## config.mk

```make
export PLATFORM = asap7
export DESIGN_NAME = acc_link_unit_flat
export DESIGN_NICKNAME = d
export VERILOG_FILES = /design/src/rtl/acc_pkg.sv /design/src/rtl/acc_link_unit_if.sv /design/src/rtl/acc_rot_step.sv /design/src/rtl/acc_link_unit.sv /design/src/flat_wrapper.sv
export SDC_FILE = /design/constraint.sdc
export NUM_CORES = 1
export LEC_CHECK = 0
export BUFFER_PORTS_ARGS = -buffer_cell BUFx2_ASAP7_75t_R
export CAP_MARGIN = 20
export CORE_MARGIN = 0.75
export CORE_UTILIZATION = 45
export CORNER = BC
export CTS_CLUSTER_DIAMETER = 5
export CTS_CLUSTER_SIZE = 12
export DETAILED_ROUTE_END_ITERATION = 8
export PLACE_DENSITY = 0.72
export SLEW_MARGIN = 20
export SYNTH_ARGS = -nofsm -noshare
export SYNTH_HDL_FRONTEND = slang
export SYNTH_SLANG_ARGS = --single-unit
```

## constraint.sdc

```tcl
# times in ps, capacitances in fF
create_clock -name clk -period 210 [get_ports clk]
set_clock_uncertainty 15 [all_clocks]
set_input_delay 21 -clock clk [delete_from_list [all_inputs] [get_ports clk]]
set_output_delay 21 -clock clk [all_outputs]
set_load 1 [all_outputs]
```

## src/rtl/acc_pkg.sv

```systemverilog
// Shared types for the accumulator/link unit: FSM states, latched command
// record and the stage-sequencing helper.
package acc_pkg;

    localparam int unsigned CMD_CNT_W = 4;

    typedef enum logic [2:0] {
        IDLE,
        CLR,
        CMP,
        INC,
        ROT,
        DONE
    } state_t;

    typedef struct packed {
        logic                 cla;
        logic                 cll;
        logic                 cma;
        logic                 cml;
        logic                 iac;
        logic                 ral;
        logic                 rar;
        logic [CMD_CNT_W-1:0] rot_cnt;
    } cmd_t;

    // Next enabled stage after cur, walking the fixed order CLR, CMP, INC, ROT.
    function automatic state_t next_stage(input state_t cur, input cmd_t cmd);
        logic   clr_en;
        logic   cmp_en;
        logic   inc_en;
        logic   rot_en;
        state_t nxt;
        clr_en = cmd.cla | cmd.cll;
        cmp_en = cmd.cma | cmd.cml;
        inc_en = cmd.iac;
        rot_en = (cmd.ral ^ cmd.rar) && (cmd.rot_cnt != '0);
        nxt    = DONE;
        if (rot_en && (cur inside {IDLE, CLR, CMP, INC})) nxt = ROT;
        if (inc_en && (cur inside {IDLE, CLR, CMP}))      nxt = INC;
        if (cmp_en && (cur inside {IDLE, CLR}))           nxt = CMP;
        if (clr_en && (cur == IDLE))                      nxt = CLR;
        return nxt;
    endfunction

endpackage

```

## src/rtl/acc_link_unit_if.sv

```systemverilog
// Controller-side bundle of the accumulator/link unit: load path, micro-op
// command with start/busy/done handshake, and status flags.
interface acc_link_unit_if #(
    parameter int unsigned WIDTH = 12,
    parameter int unsigned CNT_W = 4
);
    logic             load;
    logic [WIDTH-1:0] acc_in;
    logic             link_in;
    logic             start;
    logic             cla;
    logic             cll;
    logic             cma;
    logic             cml;
    logic             iac;
    logic             ral;
    logic             rar;
    logic [CNT_W-1:0] rot_cnt;
    logic [WIDTH-1:0] acc;
    logic             link;
    logic             busy;
    logic             done;
    logic             cmd_err;
    logic             acc_zero;
    logic             acc_neg;

    modport master (
        output load, acc_in, link_in, start,
        output cla, cll, cma, cml, iac, ral, rar, rot_cnt,
        input  acc, link, busy, done, cmd_err, acc_zero, acc_neg
    );

    modport slave (
        input  load, acc_in, link_in, start,
        input  cla, cll, cma, cml, iac, ral, rar, rot_cnt,
        output acc, link, busy, done, cmd_err, acc_zero, acc_neg
    );
endinterface

```

## src/rtl/acc_rot_step.sv

```systemverilog
// One-bit rotate of the {link,acc} word, left or right; reused every ROT cycle.
module acc_rot_step #(
    parameter int unsigned WIDTH = 12
) (
    input  logic [WIDTH:0] val,
    input  logic           left,
    output logic [WIDTH:0] res
);
    always_comb begin
        if (left) res = {val[WIDTH-1:0], val[WIDTH]};
        else      res = {val[0], val[WIDTH:1]};
    end
endmodule

```

## src/rtl/acc_link_unit.sv

```systemverilog
// Accumulator plus link register executing group-1 micro-op sequences
// (clear, complement, increment, rotate) with a start/busy/done handshake.
module acc_link_unit
    import acc_pkg::*;
#(
    parameter int unsigned WIDTH = 12,
    parameter int unsigned CNT_W = CMD_CNT_W
) (
    input  logic           clk,
    input  logic           rst,
    acc_link_unit_if.slave bus
);

    state_t           state;
    state_t           state_nxt;
    cmd_t             cmd;
    cmd_t             cmd_nxt;
    logic [WIDTH-1:0] acc_r;
    logic [WIDTH-1:0] acc_nxt;
    logic             link_r;
    logic             link_nxt;
    logic [CNT_W-1:0] rot_left;
    logic [CNT_W-1:0] rot_left_nxt;
    logic             busy_r;
    logic             busy_nxt;
    logic             done_r;
    logic             done_nxt;
    logic             err_r;
    logic             err_nxt;
    logic [WIDTH:0]   rot_res;

    acc_rot_step #(.WIDTH(WIDTH)) u_rot (
        .val  ({link_r, acc_r}),
        .left (cmd.ral),
        .res  (rot_res)
    );

    // State, datapath and handshake registers.
    always_ff @(posedge clk or posedge rst) begin
        if (rst) begin
            state    <= IDLE;
            cmd      <= '0;
            acc_r    <= '0;
            link_r   <= 1'b0;
            rot_left <= '0;
            busy_r   <= 1'b0;
            done_r   <= 1'b0;
            err_r    <= 1'b0;
        end else begin
            state    <= state_nxt;
            cmd      <= cmd_nxt;
            acc_r    <= acc_nxt;
            link_r   <= link_nxt;
            rot_left <= rot_left_nxt;
            busy_r   <= busy_nxt;
            done_r   <= done_nxt;
            err_r    <= err_nxt;
        end
    end

    // Next-state and datapath update; each stage hands off via next_stage.
    always_comb begin
        state_nxt    = state;
        cmd_nxt      = cmd;
        acc_nxt      = acc_r;
        link_nxt     = link_r;
        rot_left_nxt = rot_left;

        case (state)
            IDLE: begin
                if (bus.load) begin
                    acc_nxt  = bus.acc_in;
                    link_nxt = bus.link_in;
                end else if (bus.start) begin
                    cmd_nxt.cla     = bus.cla;
                    cmd_nxt.cll     = bus.cll;
                    cmd_nxt.cma     = bus.cma;
                    cmd_nxt.cml     = bus.cml;
                    cmd_nxt.iac     = bus.iac;
                    cmd_nxt.ral     = bus.ral;
                    cmd_nxt.rar     = bus.rar;
                    cmd_nxt.rot_cnt = CMD_CNT_W'(bus.rot_cnt);
                    rot_left_nxt    = bus.rot_cnt;
                    state_nxt       = next_stage(IDLE, cmd_nxt);
                end
            end
            CLR: begin
                if (cmd.cla) acc_nxt = '0;
                if (cmd.cll) link_nxt = 1'b0;
                state_nxt = next_stage(CLR, cmd);
            end
            CMP: begin
                if (cmd.cma) acc_nxt = ~acc_r;
                if (cmd.cml) link_nxt = ~link_r;
                state_nxt = next_stage(CMP, cmd);
            end
            INC: begin
                {link_nxt, acc_nxt} = {link_r, acc_r} + (WIDTH + 1)'(1);
                state_nxt = next_stage(INC, cmd);
            end
            ROT: begin
                {link_nxt, acc_nxt} = rot_res;
                rot_left_nxt        = rot_left - CNT_W'(1);
                if (rot_left == CNT_W'(1)) state_nxt = next_stage(ROT, cmd);
            end
            DONE: begin
                state_nxt = IDLE;
            end
            default: begin
                state_nxt = IDLE;
            end
        endcase

        busy_nxt = (state_nxt != IDLE);
        done_nxt = (state_nxt == DONE);
        err_nxt  = done_nxt & cmd_nxt.ral & cmd_nxt.rar;
    end

    assign bus.acc      = acc_r;
    assign bus.link     = link_r;
    assign bus.busy     = busy_r;
    assign bus.done     = done_r;
    assign bus.cmd_err  = err_r;
    assign bus.acc_zero = (acc_r == '0);
    assign bus.acc_neg  = acc_r[WIDTH-1];

endmodule

```

## src/flat_wrapper.sv

```systemverilog
// flat-port wrapper written by rule: the top's interface ports become plain ports
module acc_link_unit_flat import acc_pkg::*;
#(
    parameter int unsigned WIDTH = 12,
    parameter int unsigned CNT_W = CMD_CNT_W
)
  (clk, rst, bus_load, bus_acc_in, bus_link_in, bus_start, bus_cla, bus_cll, bus_cma, bus_cml, bus_iac, bus_ral, bus_rar, bus_rot_cnt, bus_acc, bus_link, bus_busy, bus_done, bus_cmd_err, bus_acc_zero, bus_acc_neg);
  acc_link_unit_if #(.WIDTH(WIDTH), .CNT_W(CNT_W)) bus_i ();
  input  logic clk;
  input  logic rst;
  input wire logic [$bits(bus_i.load)-1:0] bus_load;
  input wire logic [$bits(bus_i.acc_in)-1:0] bus_acc_in;
  input wire logic [$bits(bus_i.link_in)-1:0] bus_link_in;
  input wire logic [$bits(bus_i.start)-1:0] bus_start;
  input wire logic [$bits(bus_i.cla)-1:0] bus_cla;
  input wire logic [$bits(bus_i.cll)-1:0] bus_cll;
  input wire logic [$bits(bus_i.cma)-1:0] bus_cma;
  input wire logic [$bits(bus_i.cml)-1:0] bus_cml;
  input wire logic [$bits(bus_i.iac)-1:0] bus_iac;
  input wire logic [$bits(bus_i.ral)-1:0] bus_ral;
  input wire logic [$bits(bus_i.rar)-1:0] bus_rar;
  input wire logic [$bits(bus_i.rot_cnt)-1:0] bus_rot_cnt;
  output wire logic [$bits(bus_i.acc)-1:0] bus_acc;
  output wire logic [$bits(bus_i.link)-1:0] bus_link;
  output wire logic [$bits(bus_i.busy)-1:0] bus_busy;
  output wire logic [$bits(bus_i.done)-1:0] bus_done;
  output wire logic [$bits(bus_i.cmd_err)-1:0] bus_cmd_err;
  output wire logic [$bits(bus_i.acc_zero)-1:0] bus_acc_zero;
  output wire logic [$bits(bus_i.acc_neg)-1:0] bus_acc_neg;
  assign bus_i.load = bus_load;
  assign bus_i.acc_in = bus_acc_in;
  assign bus_i.link_in = bus_link_in;
  assign bus_i.start = bus_start;
  assign bus_i.cla = bus_cla;
  assign bus_i.cll = bus_cll;
  assign bus_i.cma = bus_cma;
  assign bus_i.cml = bus_cml;
  assign bus_i.iac = bus_iac;
  assign bus_i.ral = bus_ral;
  assign bus_i.rar = bus_rar;
  assign bus_i.rot_cnt = bus_rot_cnt;
  assign bus_acc = bus_i.acc;
  assign bus_link = bus_i.link;
  assign bus_busy = bus_i.busy;
  assign bus_done = bus_i.done;
  assign bus_cmd_err = bus_i.cmd_err;
  assign bus_acc_zero = bus_i.acc_zero;
  assign bus_acc_neg = bus_i.acc_neg;
  acc_link_unit #(.WIDTH(WIDTH), .CNT_W(CNT_W)) u_core (.clk(clk), .rst(rst), .bus(bus_i));
endmodule
```

==> key figures <==
GRT
  – Overflow after GRT: 0
  – Gr usage total: 0.0954
  – Largest net degree at the start of global routing: 35
  – Number of global-route vias before repair: 3,110
  – Global-route wire length before repair: 1.37 mm

Min path
  – Min-delay worst type: in -> async

Power
  – Internal: 0.00135 W
  – Peak VDD IR: between 9000 and 10,000 µV
  – Sw Pwr: 0.000965 W
  – Clk pwr share: 0.073
  – Leak pwr: 27.8 nW
  – Switching Share: 0.417
  – Logic gate share of total power: 0.700
  – Reg power frac: 0.227
  – Power Density: roughly 46,000 nW/µm²

Floorplanning
  – Row cnt: 33
  – Core area: 80.8 µm²
  – Area of the die: 112 µm²
  – IO Pins: 46
  – Die height: 10.6 µm
  – Starting Density: 0.460
  – Die W: 10.6 µm

Drt
  – DR WL/cell: 1.78 µm
  – Vias: 3,421
  – DRC marker count from the first detailed-route iteration: 81
  – Final ANT Viol Nets: 0
  – Detailed-router iteration count before antenna repair: 4
  – Vias per inst: 6.79
  – Residual DRC: 0
  – Detailed Route WL: ~900 µm

Worst setup path
  – Launch point of the worst path: u_core.bus.acc[2]$_DFFE_PP0P_
  – Delay of the slowest critical-path stage: 46 ps
  – FF-to-FF Start: u_core.state[1]$_DFF_PP0_
  – Crit path required time: 174 ps
  – Crit-path cells: BUFx3 -> AND4x1 -> AND5x1 -> AND5x1 -> BUFx3
  – Critical path's slowest cell: DFFASRHQNx1
  – Worst setup SP type: flop
  – WP data arrival: 191 ps
  – CP Capture Type: output port
  – Crit Path Category: reg -> out
  – Crit Path Max Fanout: 2

Layout
  – Final nets: 465
  – Share of cells above drive strength 1: 0.486
  – Final Non-Filler Cells: 504
  – Area grow syn2layout: 36.1%
  – Final core utilization: 0.626
  – N_diodes: 0

CTS
  – Skew-Pair Late Insertion Delay: 41 ps
  – CTS H-Tree Depth: 2
  – CTS tree: built
  – CTS Buf Count: 5
  – CTS root buf: BUFx2
  – CTS Sinks: 34
  – Reg clk slew, reported paths: 29 ps
  – Bufs on Longest Clock Path: 2

STA
  – Final Hold Fails: 8
  – Period minus WS final: approximately 230 ps
  – Fin crit share: 1.08
  – Worst Tran Pin Value: 79.8 ps
  – RSZ-0062 raised after global routing: true
  – Setup TNS: -21.8 ps
  – Setup ws final: -17.4 ps
  – Hold WS: -1.20 ps
  – Endpoints failing setup: 3
  – Slew margin rel.: 0.751
  – Fin. max-slew vios: 0
  – Fmax: roughly 4400 MHz

Synth
  – Cell taking the most area after synthesis: DFFASRHQNx1
  – Yosys Warn Count: 1
  – Yosys reg bits: 34
  – Count of cell types in the netlist: 36
  – Top post-synthesis cells by area: DFFASRHQNx1, OA21x2, NAND2x1
  – Synth top area share: 0.347
  – Post-Syn Area: approximately 37 µm²
  – Most instantiated library cell after synthesis: INVx1
  – Top FF cell, synth: DFFASRHQNx1
  – Post-synthesis sequential area ratio: 0.347
  – Synth cell count leaders: INVx1, DFFASRHQNx1, NAND2x1
  – Mapped Cells: a little under 300
  – Syn_area_per_cell: 0.128 µm²
  – Ys async rst share: 1.00

Job
  – Max Cap Violations: 0

Place
  – Post-Place Cells: 449
  – DP HPWL: ~650 µm
  – IO buf count: between 40 and 50
  – Pre-CTS setup slack: 4.17 ps
  – GP Congestion: approximately 0.56

Status
  – Failing checks: hold timing, setup timing
  – Run status: finished, violations left
==> state kept, by name (all words and copies together) (netlist names) <==
signal / flops
u_core.cmd: 11
u_core.bus.busy: 1
u_core.state: 3
u_core.bus.acc: 12
u_core.bus.done: 1
u_core.bus.cmd_err: 1
u_core.bus.link: 1
u_core.rot_left: 4
==> routing by layer <==
layer | vias up | GRT usage | wire [µm]
M7 | - | 0 | 0
M6 | 0 | 0 | 0
M3 | 219 | 0.218 | 474
M1 | 1290 | - | -
M2 | 1878 | 0.195 | 307
M5 | 0 | 0.0257 | 23
M4 | 34 | 0.0203 | 89
==> final timing paths <==
| path | endpoint | slack, ps | depth (start not counted) |
|---|---|---|---|
| max in group asynchronous | u_core.rot_left[2]$_DFFE_PP0P_ | 158 | 4 |
| min in group clk | u_core.bus.acc[2]$_DFFE_PP0P_ | 2 | 4 |
| setup / recovery | bus_acc_zero | -17 | 5 |
| setup reg to reg | u_core.bus.cmd_err$_DFF_PP0_ | -3 | 7 |
| hold / removal | u_core.cmd[7]$_DFFE_PP0P_ | -1 | 4 |
| hold reg to reg | u_core.cmd[10]$_DFFE_PP0P_ | 34 | 2 |
==> power by group through the flow <==
stage	combinational (W)	clock, W	sequential (W)
after floorplan	0.00120	0	0.000520
after global placement	0.00147	0	0.000528
after detailed placement	0.00148	0	0.000531
after CTS	0.00153	0.000169	0.000524
after global routing	0.00168	0.000178	0.000533
final	0.00162	0.000170	0.000526
==> repair_timing <==
item                       4_1_cts  5_1_grt
setup buffers                    3       10
cloned                           0        2
setup endpoints to repair        1       13
pin swaps                        2        7
hold buffers                    32        1
gates resized for setup          4       12
hold endpoints to repair        59        1
==> area by class of cell <==
| type | instances | area (µm²) |
|---|---|---|
| sequential | 34 | 12.9 |
| clock buffer | 6 | 0.598 |
| timing repair buffer | 131 | 10.7 |
| multi-input combinational | 196 | 21.2 |
| fill | 452 | 30.3 |
| inverter | 35 | 1.57 |
| tie | 34 | 1.49 |
| clock inverter | 2 | 0.190 |
| tap | 66 | 1.92 |
==> layout by cell type, fill, tap and decap left out, types with 12 or more instances in the layout <==
master	netlist	routed
INVx1	35	32
AO21x1	13	13
BUFx2	22	82
OA211x2	13	13
TIEHIx1	1	34
DFFASRHQNx1	34	34
OR3x1	13	12
OA21x2	28	28
BUFx3	1	47
NAND2x1	31	31
==> kinds of logic after synthesis <==
kind of cell | count (synthesis) | share of synthesized area
buf+inv | 61 | 0.0985
compound gates | 87 | 0.272
xor+xnor | 5 | 0.0216
flops | 34 | 0.347
simple gates | 103 | 0.260
other cells | 1 | 0.00118
==> stage by stage <==
step	instance area [µm²]	hold slack [ps]	power (W)
after floorplan	38.7	9.73	0.00171
after global placement	45.4	23.8	0.00200
after detailed placement	45.4	23.9	0.00201
after CTS	49.1	0.151	0.00222
after global routing	50.6	-0.810	0.00239
final	50.6	-1.20	0.00232
==> worst max-delay path, delay by kind of cell (launching register included) <==
family	cells	cell delay [ps]
buffers and inverters	2	29
DFF	1	46
and+or+nand+nor	3	75
(Power assumes the default switching activity.)
